**src/rtl/counter_16.sv**
```systemverilog
// counter_16: WIDTH-bit registered up-counter advanced by the inc qualifier.
// Optional macro COUNTER16_INC_EDGE_EN counts rising edges of inc instead of its level.
module counter_16 #(
  parameter int unsigned WIDTH = 16
) (
  input  logic             clk,
  input  logic             resetn,
  input  logic             inc,
  output logic [WIDTH-1:0] count
);

  logic             qual;
  logic [WIDTH-1:0] count_nxt;

`ifdef COUNTER16_INC_EDGE_EN
  // Previous-cycle copy of inc; cleared by reset so an edge during reset is dropped.
  logic inc_d;

  always_ff @(posedge clk) begin
    if (resetn) begin
      inc_d <= 1'b0;
    end else begin
      inc_d <= inc;
    end
  end

  assign qual = inc & ~inc_d;
`else
  assign qual = inc;
`endif

  // Next-count selection; wraps naturally modulo 2^WIDTH.
  always_comb begin
    count_nxt = count;
    if (qual) begin
      count_nxt = count + WIDTH'(1);
    end
  end

  // Synchronous active-high reset has priority over counting.
  always_ff @(posedge clk) begin
    if (resetn) begin
      count <= '0;
    end else begin
      count <= count_nxt;
    end
  end

endmodule

```
**config.mk**
```make
export PLATFORM = asap7
export DESIGN_NAME = counter_16
export DESIGN_NICKNAME = d
export VERILOG_FILES = /design/src/rtl/counter_16.sv
export SDC_FILE = /design/constraint.sdc
export NUM_CORES = 1
export LEC_CHECK = 0
export ABC_AREA = 1
export ABC_CLOCK_PERIOD_IN_PS = 582
export BUFFER_PORTS_ARGS = -buffer_cell BUFx4_ASAP7_75t_R
export CAP_MARGIN = 0
export CORE_MARGIN = 2.5
export CORE_UTILIZATION = 46
export CORNER = TC
export CTS_CLUSTER_SIZE = 25
export DETAILED_ROUTE_END_ITERATION = 12
export HOLD_SLACK_MARGIN = 2.0
export PLACE_DENSITY = 0.66
export SLEW_MARGIN = 25
export SYNTH_ARGS = -nofsm -noshare
export SYNTH_HDL_FRONTEND = slang
export SYNTH_SLANG_ARGS = --single-unit
```
**constraint.sdc**
```tcl
# times in ps, capacitances in fF
create_clock -name clk -period 582 [get_ports clk]
set_input_delay 29.1 -clock clk [delete_from_list [all_inputs] [get_ports clk]]
set_output_delay 29.1 -clock clk [all_outputs]
set_load 5 [all_outputs]
```
Yosys cells after proc, flatten, opt, wreduce, memory -nomap -nowiden:

Cells that the tools add are included.

* $add $sub $neg: 1
* multiply operators: 0
* div/mod/pow operators: 0
* order comparisons: 0
* equality and inequality tests: 0
* shift operators: 0
* mux-type cells: 0
* bitwise operators: 0
* reduce and logical (&&, ||, !) cells: 0

Operators by type and width (number)
* $add A16 B1 Y16 const B: 1

* register bits after elaboration: 16
* latch bits: 0
* RAM bits: 0
* bits in read-only memories: 0
* output and inout bits: 16
* logic and storage cells: 2
* memories: 0

Longest topological paths before layout:

Gate-level depths: netlist (run 1).

* depth after elaboration: 1
* gate-level depth with buffers: 8
* gate-level depth less buffers: 7

Worst setup path after synthesis (run 1):

No wires, ideal clock.

* kind: register -> register
* start point: register count[4]
* end point: register count[13]
* library setup time: 20.4 ps
* data arrival time: 197.8 ps
* required time: 561.6 ps
* slack: 363.9 ps
* cell stages (with the launch flop): 6
* path buffers: 0
* cell sequence: DFFHQNx1 INVx1 NAND3x1 NOR3x1 AND2x2 NOR2x2

* longest elaborated chain between the ends: 1

Ends and longest elaborated chain
* start: declaration: line 9 `output logic [WIDTH-1:0] count`
* start signal: assignment: line 45 `count <= count_nxt;`
* $add A16 B1 Y16: line 36 `count_nxt = count + WIDTH'(1);`

No other way between the ends.
A chain may end at the register's enable or synchronous reset.

Final worst setup path (run 1):

* start point: register count[0]
* end point: register count[12]

The elaborated chain is that of the path after synthesis.

==> run_results.csv, run 1 <==
group,metric,value,unit
synth,synth.area.top_cells,"DFFHQNx1_ASAP7_75t_R, NOR2x2_ASAP7_75t_R, NAND3x1_ASAP7_75t_R",
die,die-area,116.1,um^2
clocking,ctsLongestPathBuffers,2,
timing,setup_ws,357.7,ps
critical_path,worstPathArrival,258,ps
synth,synthesis.nets,117,
clocking,cts.sink_count,16,
cells_and_area,share_of_cells_above_drive_strength_1,0.4198,
global_route,maximum_number_of_pins_on_one_net_before_global_route_repair,12,
status,run_status,"completed",
timing,unrepaired_setup_endpoints_after_global_routing,"no",
hold_path,holdCritStartpoint,"resetn",
cells_and_area,flip_flop_count_of_the_largest_register_after_layout,16,
clocking,path_clk_slew,31,ps
critical_path,setup.worst_path.start_class,"register",
critical_path,worst_path_largest_cell_delay,75,ps
clocking,cts_root_buffer,"BUFx2_ASAP7_75t_R",
synth,synth.distinct_cells,26,
critical_path,critical_path_s_slowest_cell,"DFFHQNx1_ASAP7_75t_R",
critical_path,cell_class_contributing_the_biggest_share_of_worst_path_delay,"simple AND/OR/NAND/NOR gates",
timing,slew-limit-headroom,0.6191,
synth,synth_top_cell_by_area,"DFFHQNx1_ASAP7_75t_R",
power_and_ir_drop,power_per_cell_area,3204,mW/mm^2
cells_and_area,nets,135,
routing,via_count,917,
place,detailed_place_hpwl,222.9,um
place,place_ws,358.8,ps
cells_and_area,n_fill_cell,177,
routing,drt_pass1_iterations,2,
die,pin_count,19,
synth,synth_seq_cells,16,
routing,route.final.wire_length,266,um
global_route,wire_length_of_the_first_global_routing_pass,420,um
clocking,postCtsResizedCells,0,
synth,yosys.area.top_type_share,0.3039,
die,core_region,30.91,um^2
clocking,cts_hold_buf,0,
critical_path,critical_path.startpoint,"count[0]$_SDFFE_PP0P_",
critical_path,timing_worst_setup_path_type,"register to register",
clocking,cts-buffers-inserted,3,
synth,syn-instance-count,114,
routing,detail-route-antenna-nets,0,
synth,syn_warnings,1,
critical_path,crit_path_frequent_cell,"NOR2x2_ASAP7_75t_R",
timing,fin_tns_setup,0,ps
critical_path,timing.critical_path.buf_inv,0,
routing,vias_per_cell,5.363,
timing,worstMarginPinSlew,121.9,ps
synth,post_synth_instance_area,15.35,um^2
synth,postSynthAreaPerCell,0.1347,um^2
cells_and_area,multi_input_logic_area,9.010,um^2
die,die_width,10.78,um
critical_path,critPathMaxFanout,5,
timing,final_setup_violation_count,0,
clocking,post_cts.repair.setup_buffers,0,
timing,final.min_clock_period,224.3,ps
global_route,first_global_vias,908,
synth,yosysSeqAreaShare,0.3039,
critical_path,r2r-start,"count[0]$_SDFFE_PP0P_",
routing,drt_drc_violations_left,0,
cells_and_area,final-instance-count-excl-fill,171,
critical_path,cp_data_required_time,615,ps
job,maxCapViolations,0,
hold_path,hp-class,"primary input to register",
cells_and_area,final_util,0.5844,
die,die_h,10.78,um
timing,final.setup_skew,3.514,ps
place,dp_cells,167,
timing,max_freq,4458,MHz
global_route,global_route.overflow_total,0,
place,number_of_port_buffers,18,
cells_and_area,register_area,4.666,um^2
critical_path,path_cells,"NOR2x2, NAND2x2, NOR2x2, NAND3x2, OAI21x1, NOR2x2",
routing,drt-wirelength-per-cell,1.556,um
cells_and_area,top_regs,"count x16",
cells_and_area,layout-area-overhead-vs-synth,17.66,%
power_and_ir_drop,vdd.ir_drop.worst,1.592,mV
place,gp_congestion,0.4742,
global_route,grt.total_usage,0.02925,
clocking,htree_num_levels,1,
cells_and_area,diodes,0,
timing,slew_viol_final,0,
routing,drt_first_iter_violations,7,
timing,hold_viol_final,0,
die,start_util,0.4967,
timing,finalCritPeriodShare,0.3854,
die,rows,20,
clocking,clk_latency,45,ps
clocking,cts_tree,"done",
cells_and_area,registers.top_by_ff_count,"count",
power_and_ir_drop,power_leakage,0.01582,uW
critical_path,setup.worst_path.end_class,"register",
-- through the flow --
stage / cell area, um^2 / total power (uW) / hold WS, ps
6_report: 18.06 / 57.87 / 4.881
3_3_place_gp: 17.73 / 39.58 / 59.47
4_1_cts: 18.06 / 58.10 / 4.829
2_1_floorplan: 15.35 / 38.86 / 55.87
5_1_grt: 18.06 / 59.28 / 2.038
3_5_place_dp: 17.73 / 39.63 / 58.78
-- synthesized netlist by cell type --
library cell          number
AOI21x1_ASAP7_75t_R        4
AOI211x1_ASAP7_75t_R       2
NAND2x2_ASAP7_75t_R        5
NOR3x2_ASAP7_75t_R         2
AND2x2_ASAP7_75t_R         5
INVx3_ASAP7_75t_R          1
NOR2x2_ASAP7_75t_R         9
BUFx2_ASAP7_75t_R          1
INVx5_ASAP7_75t_R          1
OA211x2_ASAP7_75t_R        1
DFFHQNx1_ASAP7_75t_R      16
AND3x1_ASAP7_75t_R         6
OR4x2_ASAP7_75t_R          1
OR3x1_ASAP7_75t_R          1
OAI21x1_ASAP7_75t_R        6
OA21x2_ASAP7_75t_R         3
NAND3x2_ASAP7_75t_R        1
NAND3x1_ASAP7_75t_R        6
BUFx6f_ASAP7_75t_R         3
NOR3x1_ASAP7_75t_R         3
AND2x4_ASAP7_75t_R         1
NAND2x1_ASAP7_75t_R        7
BUFx4f_ASAP7_75t_R         1
INVx2_ASAP7_75t_R          3
NOR2x1_ASAP7_75t_R         9
INVx1_ASAP7_75t_R         16
-- final timing paths --
kind	endpoint	depth (start not counted)	slack, ps
worst max-delay path	count[12]$_SDFFE_PP0P_	6	358
worst min-delay path	count[1]$_SDFFE_PP0P_	2	5
worst max register to register	count[12]$_SDFFE_PP0P_	6	358
worst min register to register	count[11]$_SDFFE_PP0P_	1	70
-- cells by family after synthesis --
| group | synth area share |
|---|---|
| AO/OA/AOI/OAI | 0.1263 |
| flip-flops | 0.3039 |
| buffers and inverters | 0.1092 |
| AND/OR/NAND/NOR | 0.4606 |
-- report_power, final --
part,internal [uW],switching (uW)
clock network,8.46,11.3
registers,32.7,0.558
logic,1.60,3.27
total,42.7,15.1
-- per-layer routing --
metal | routed length, um | track usage | vias up
M1 | - | - | 386
M2 | 102 | 0.05678 | 480
M3 | 118 | 0.05341 | 40
M4 | 35 | 0.02372 | 11
M5 | 9 | 0.01046 | 0
M6 | 0 | 0 | 0
M7 | 0 | 0 | -
-- final cells by class --
class,count,share of cell area
repair buffers,18,0.1017
well taps,40,0.06457
clock buffers,4,0.01856
inverters,21,0.05811
flip-flops and latches,16,0.2583
multi-input cells,72,0.4988
-- cells in the final DEF, fill, tap and decap left out, drive strengths merged --
cell type	Yosys	final
AOI21	4	4
OR4	1	1
NOR3	5	5
OAI21	6	6
DFFHQN	16	16
INV	21	21
NOR2	18	18
AOI211	2	2
NAND3	7	7
OA211	1	1
AND3	6	6
OR3	1	1
NAND2	12	12
BUF	5	22
OA21	3	3
AND2	6	6
(Power assumes the default switching activity.)
==> inputs of run 2 (changes only) <==
Settings changed: ABC_AREA 1 to 0, ABC_CLOCK_PERIOD_IN_PS 582 to 200, PLACE_DENSITY 0.66 to 0.7.
Clock period 582 ps to 200 ps, I/O delays scaled along.
==> run 2 against run 1 <==
  * The run now ends with setup timing unresolved
  * Maximum frequency down 3.5%
  * Area after synthesis down 22%
  * First-iteration DRC count rose to 2.7 times the previous value
  * Hold slack better by 2.3 ps
  * Register-to-register slack worse by 390 ps
  * Sequential power rose to 2.9 times the previous value
  * Core utilization up 11 points
  * Largest cell class unchanged
  * Largest power group unchanged
==> run_results.csv, run 2 <==
group,metric,value,unit
status,run_status,"complete, but fails checks",
status,violations,"setup timing",
die,die_width,10.09,um
cells_and_area,layout-area-overhead-vs-synth,41.64,%
place,number_of_port_buffers,18,
hold_path,hold-path-endpoint,"count[1]$_SDFFE_PP0P_",
synth,synth_top_cell_by_area,"DFFHQNx1_ASAP7_75t_R",
clocking,cts.sink_count,16,
clocking,path_clk_slew,31,ps
power_and_ir_drop,vdd.ir_drop.worst,5.092,mV
synth,yosysMostFrequentCell,"INVx1_ASAP7_75t_R",
synth,syn_warnings,1,
routing,drt-wirelength-per-cell,1.424,um
cells_and_area,registers.top_by_ff_count,"count",
power_and_ir_drop,power_leakage,0.01910,uW
synth,yosys.area_share.xor_xnor,0.05495,
synth,postSynthAreaPerCell,0.1257,um^2
cells_and_area,final_util,0.6930,
synth,synthArstFlopShare,0,
die,core_region,24.41,um^2
place,detailed_place_hpwl,192.6,um
synth,synthesis.nets,98,
synth,synth_flop_cell,"DFFHQNx1_ASAP7_75t_R",
synth,area_fraction_in_compound_gates_after_synthesis,0.1294,
synth,post_synth_fa_ha_maj_area_fraction,0,
synth,synth.area.top_cells,"DFFHQNx1_ASAP7_75t_R, OR3x1_ASAP7_75t_R, INVx1_ASAP7_75t_R",
critical_path,r2r-start,"count[2]$_SDFFE_PP0P_",
die,rows,18,
routing,drt_first_iter_violations,19,
hold_path,hp-class,"primary input to register",
cells_and_area,share_of_cells_above_drive_strength_1,0.4926,
critical_path,setup.worst_path.start_class,"register",
clocking,cts-buffers-inserted,3,
timing,final.setup_skew,3.422,ps
critical_path,setup.worst_path.end_class,"register",
place,gp_congestion,0.4819,
synth,post_synth_instance_area,11.94,um^2
job,maxCapViolations,0,
cells_and_area,most_frequent_cells_in_the_layout,"BUFx3_ASAP7_75t_R, BUFx4_ASAP7_75t_R, INVx1_ASAP7_75t_R",
cells_and_area,nets,140,
timing,hold_viol_final,0,
timing,finalCritPeriodShare,1.163,
timing,final.min_clock_period,232.5,ps
cells_and_area,n_fill_cell,136,
critical_path,critPathMaxFanout,4,
timing,final_setup_violation_count,12,
timing,worstMarginPinSlew,92.63,ps
routing,drt_drc_violations_left,0,
timing,hold-worst-slack,7.171,ps
cells_and_area,final_area,16.91,um^2
global_route,grt.total_usage,0.02924,
timing,slew-limit-headroom,0.7105,
timing,unrepaired_setup_endpoints_after_global_routing,"yes",
critical_path,cp_data_required_time,244,ps
place,dp_cells,162,
die,start_util,0.4892,
global_route,wire_length_of_the_first_global_routing_pass,377,um
global_route,first_global_vias,856,
critical_path,regToRegSetupSlack,-33,ps
synth,syn-instance-count,95,
routing,vias_per_cell,5.308,
synth,synth.top_cells.by_count,"INVx1_ASAP7_75t_R, DFFHQNx1_ASAP7_75t_R, OR3x1_ASAP7_75t_R, AND3x1_ASAP7_75t_R",
hold_path,whs_path_depth,3,
critical_path,timing_worst_setup_path_type,"register to register",
die,pin_count,19,
die,die-area,101.9,um^2
timing,slew_viol_final,0,
cells_and_area,final-instance-count-excl-fill,172,
critical_path,crit-reg2reg-capture,"count[14]$_SDFFE_PP0P_",
synth,yosys.area.top_type_share,0.3907,
cells_and_area,flip_flop_count_of_the_largest_register_after_layout,16,
clocking,htree_num_levels,1,
synth,yosysSeqAreaShare,0.3907,
clocking,clk_latency,45,ps
timing,setup_ws,-32.52,ps
cells_and_area,diodes,0,
clocking,cts_root_buffer,"BUFx2_ASAP7_75t_R",
critical_path,worstPathArrival,276,ps
timing,fin_tns_setup,-308.9,ps
synth,synth_seq_cells,16,
power_and_ir_drop,power_per_cell_area,10010,mW/mm^2
synth,synth.distinct_cells,26,
routing,drt_pass1_iterations,2,
routing,detail-route-antenna-nets,0,
global_route,global_route.overflow_total,0,
clocking,ctsLongestPathBuffers,2,
cells_and_area,final_common_cell,"BUFx3_ASAP7_75t_R",
cells_and_area,top_regs,"count x16",
die,die_h,10.09,um
clocking,cts_tree,"done",
synth,synth_comb_area_leader,"simple AND/OR/NAND/NOR gates",
critical_path,reg2reg_depth,5,
routing,route.final.wire_length,245,um
hold_path,holdCritStartpoint,"inc",
place,placement.cell_area,15.88,um^2
global_route,maximum_number_of_pins_on_one_net_before_global_route_repair,15,
timing,max_freq,4301,MHz
synth,synth_simple_gate_area_frac,0.3162,
routing,via_count,913,
-- run 2: cell count changes in the layout (fill, tap and decap cells not counted), sizes merged, moves of 3 or more --
cell	delta
OR4	+5
NAND2	-8
NAND3	-7
OR3	+10
OR2	+3
BUF	+23
NOR3	-4
XNOR2	+4
NOR2	-17
-- run 2: final cells by class --
cell class,count,area (um^2),share of cell area
multi-input combinational,56,6.124,0.3621
sequential,16,4.666,0.2759
timing repair buffer,41,3.878,0.2293
tap,36,1.050,0.06207
inverter,19,0.8602,0.05086
clock buffer,4,0.3353,0.01983
-- run 2: worst max-delay path by stage --
stage / from / slack [ps] / endpoint
3_5_place_dp: count[2]$_SDFFE_PP0P_ / -48 / count[15]$_SDFFE_PP0P_
5_1_grt: count[2]$_SDFFE_PP0P_ / -37 / count[14]$_SDFFE_PP0P_
3_3_place_gp: count[2]$_SDFFE_PP0P_ / -44 / count[15]$_SDFFE_PP0P_
2_1_floorplan: count[0]$_SDFFE_PP0P_ / -47 / count[12]$_SDFFE_PP0P_
4_1_cts: count[1]$_SDFFE_PP0P_ / -36 / count[15]$_SDFFE_PP0P_
6_report: count[2]$_SDFFE_PP0P_ / -33 / count[14]$_SDFFE_PP0P_
-- run 2: power breakdown --
group / leakage, uW / internal [uW] / switching [uW]
logic: 0.0153 / 7.99 / 8.39
clock network: 0.000341 / 24.6 / 32.0
registers: 0.00351 / 95.6 / 0.639
total: 0.0191 / 128 / 41.0
-- run 2: repair_timing --
action                                 CTS  global route
resized for setup                        1             2
cloned                                   0             0
pin swaps                                8             4
hold buffers                             2             0
setup buffers                            3             1
setup endpoints to repair               12            12
endpoints found under the hold margin    2             0
-- run 2: per-stage QoR --
step           power, uW  worst slack, ps
2_1_floorplan      109.6           -46.52
3_3_place_gp       115.3           -44.05
3_5_place_dp       115.4           -48.40
4_1_cts            169.3           -35.57
5_1_grt            173.7           -36.81
6_report           169.2           -32.52
-- run 2: critical path: stages, from the launching register on --
cell and delay [ps]:
DFFHQNx1_ASAP7_75t_R 57, OR4x1_ASAP7_75t_R 50, BUFx3_ASAP7_75t_R 29, OR3x1_ASAP7_75t_R 37
OR4x1_ASAP7_75t_R 40, AND3x1_ASAP7_75t_R 17
-- run 2: cell families (layout without fill, tap and decap cells) --
group	Yosys count	in the layout
buf+inv	23	64
compound gates	12	12
simple gates	40	40
flops	16	16
xor+xnor	4	4
-- run 2: layer usage --
metal / vias to the layer above / GRT usage / wire length, um
M1: 393 / - / -
M2: 469 / 0.06233 / 99
M3: 40 / 0.05276 / 117
M4: 11 / 0.01804 / 23
M5: 0 / 0.01054 / 6
M6: 0 / 0 / 0
M7: - / 0 / 0
==> inputs of run 3 (changes only) <==
Settings changed: CORE_UTILIZATION 46 to 48, PLACE_DENSITY 0.7 to 0.73.
==> run 3 against run 2 <==
  * The run still ends with setup timing unresolved
  * Cell area fell by 1.6%
  * Setup slack got worse by 5.2 ps
  * Via count rose by 1.8%
  * Cell count fell by 2.3%
  * Count of clock-buffer cells in the layout fell by 1
  * Critical path depth did not move
  * Clock skew fell by 0.48 ps
  * Power fell by 7.5%
  * Global-route usage rose by 0.33 points
  * Register-to-register slack got worse by 5 ps
  * Non-clock buffer count fell by 1
  * Core utilization rose by 4.5 points
  * Largest cell class unchanged
==> run_results.csv, run 3 (synthesized netlist as in run 2, its figures left out) <==
group,metric,value,unit
place,detailed_place_hpwl,210.2,um
global_route,global_route.overflow_total,0,
timing,final.setup_skew,2.945,ps
job,maxCapViolations,0,
cells_and_area,register_area,4.666,um^2
cells_and_area,multi_input_logic_area,6.124,um^2
global_route,maximum_number_of_pins_on_one_net_before_global_route_repair,15,
status,run_status,"complete, but fails checks",
cells_and_area,share_of_cells_above_drive_strength_1,0.4851,
status,violations,"setup timing",
die,die_width,9.987,um
die,core_region,22.56,um^2
cells_and_area,nets,139,
routing,m3_length,123,um
critical_path,cp_data_required_time,243,ps
routing,route.top_layer_used,"M5",
power_and_ir_drop,vdd.ir_drop.worst,4.293,mV
critical_path,setup.worst_path.start_class,"register",
die,start_util,0.5294,
place,gp_congestion,0.4937,
timing,finalCritPeriodShare,1.188,
cells_and_area,diodes,0,
clocking,cts_root_buffer,"BUFx2_ASAP7_75t_R",
cells_and_area,final_common_cell,"BUFx3_ASAP7_75t_R",
timing,slew_viol_final,0,
timing,slew-limit-headroom,0.7038,
routing,via_count,929,
routing,drt-wirelength-per-cell,1.524,um
critical_path,critPathMaxFanout,5,
timing,worstMarginPinSlew,94.79,ps
routing,drt_first_iter_violations,24,
clocking,ctsLongestPathBuffers,2,
critical_path,reg2reg_depth,5,
timing,unrepaired_setup_endpoints_after_global_routing,"yes",
routing,route.final.wire_length,256,um
routing,detail-route-antenna-nets,0,
clocking,htree_num_levels,1,
clocking,cts.sink_count,16,
cells_and_area,most_frequent_cells_in_the_layout,"BUFx3_ASAP7_75t_R, BUFx4_ASAP7_75t_R, INVx1_ASAP7_75t_R",
clocking,cts-buffers-inserted,3,
die,pin_count,19,
critical_path,worstPathArrival,281,ps
die,die-area,99.74,um^2
timing,max_freq,4207,MHz
critical_path,crit_path_frequent_cell,"OR4x1_ASAP7_75t_R",
clocking,clk_latency,43,ps
cells_and_area,top_regs,"count x16",
critical_path,critical_path_s_slowest_cell,"DFFHQNx1_ASAP7_75t_R",
critical_path,setup.worst_path.end_class,"register",
timing,final.min_clock_period,237.7,ps
hold_path,hp-class,"primary input to register",
cells_and_area,n_fill_cell,138,
routing,wl_m2,95,um
die,rows,17,
clocking,path_clk_slew,26,ps
routing,drt_drc_violations_left,0,
clocking,cts_tree,"done",
cells_and_area,flip_flop_count_of_the_largest_register_after_layout,16,
critical_path,timing_worst_setup_path_type,"register to register",
power_and_ir_drop,power_leakage,0.01877,uW
global_route,wire_length_of_the_first_global_routing_pass,417,um
global_route,grt.total_usage,0.03253,
die,die_h,9.987,um
cells_and_area,registers.top_by_ff_count,"count",
routing,vias_per_cell,5.530,
timing,final_setup_violation_count,12,
place,number_of_port_buffers,18,
cells_and_area,layout-area-overhead-vs-synth,39.44,%
global_route,first_global_vias,916,
place,place_ws,-38.43,ps
timing,hold_viol_final,0,
timing,setup_ws,-37.70,ps
power_and_ir_drop,power_per_cell_area,9404,mW/mm^2
critical_path,worst_path_largest_cell_delay,58,ps
hold_path,whs_path_depth,3,
routing,drt_pass1_iterations,2,
critical_path,path_cells,"OR4x1, BUFx3, OR3x1, OR4x1, AND3x1",
routing,m4_routed_length,28,um
timing,fin_tns_setup,-314.6,ps
[run 3: what timing repair did]
item / 4_1_cts / 5_1_grt
setup endpoints to repair: 11 / 12
setup buffers: 1 / 3
endpoints found under the hold margin: 2 / 0
pin swaps: 9 / 13
gates resized for setup: 1 / 2
hold buffers: 2 / 0
[run 3: cell type report]
| cell class | instances | area share |
|---|---|---|
| timing repair buffer | 40 | 0.2277 |
| sequential | 16 | 0.2802 |
| tap | 34 | 0.05954 |
| inverter | 19 | 0.05166 |
| clock buffer | 3 | 0.01313 |
| multi-input combinational | 56 | 0.3678 |
[run 3: worst paths after layout]
path,startpoint,endpoint,slack [ps]
worst max-delay path,count[3]$_SDFFE_PP0P_,count[14]$_SDFFE_PP0P_,-38
worst min-delay path,inc,count[1]$_SDFFE_PP0P_,11
worst max register to register,count[3]$_SDFFE_PP0P_,count[14]$_SDFFE_PP0P_,-38
worst min register to register,count[13]$_SDFFE_PP0P_,count[13]$_SDFFE_PP0P_,71
[run 3: critical path: cells and delay by family (launching register included)]
| kind | cells | cell delay, ps |
|---|---|---|
| simple gates | 4 | 147 |
| flops | 1 | 58 |
| buf+inv | 1 | 31 |
[run 3: through the flow]
step / util / std cells / hold slack (ps) / total power [uW] / instance area [um^2]
finish: 0.7382 / 168 / 10.53 / 156.6 / 16.65
global route: 0.7382 / 168 / 9.169 / 160.1 / 16.65
CTS: 0.7259 / 167 / 10.27 / 156.1 / 16.37
detailed placement: 0.7052 / 161 / 30.18 / 116.3 / 15.91
global placement: 0.7052 / 161 / 30.02 / 116.0 / 15.91
floorplan: - / 95 / 4.709 / 109.6 / 11.94
[run 3: report_power, final]
group,internal (uW),switching [uW],leakage [uW]
clock network,15.6,28.1,0.000205
registers,95.6,0.629,0.00351
logic,8.00,8.59,0.0151
[run 3: routing by layer]
layer  GRT usage  up-vias
M1             -      390
M4       0.02111       13
M2       0.06353      483
M3       0.06240       43
M6             0        0
M5       0.01190        0
M7             0        -
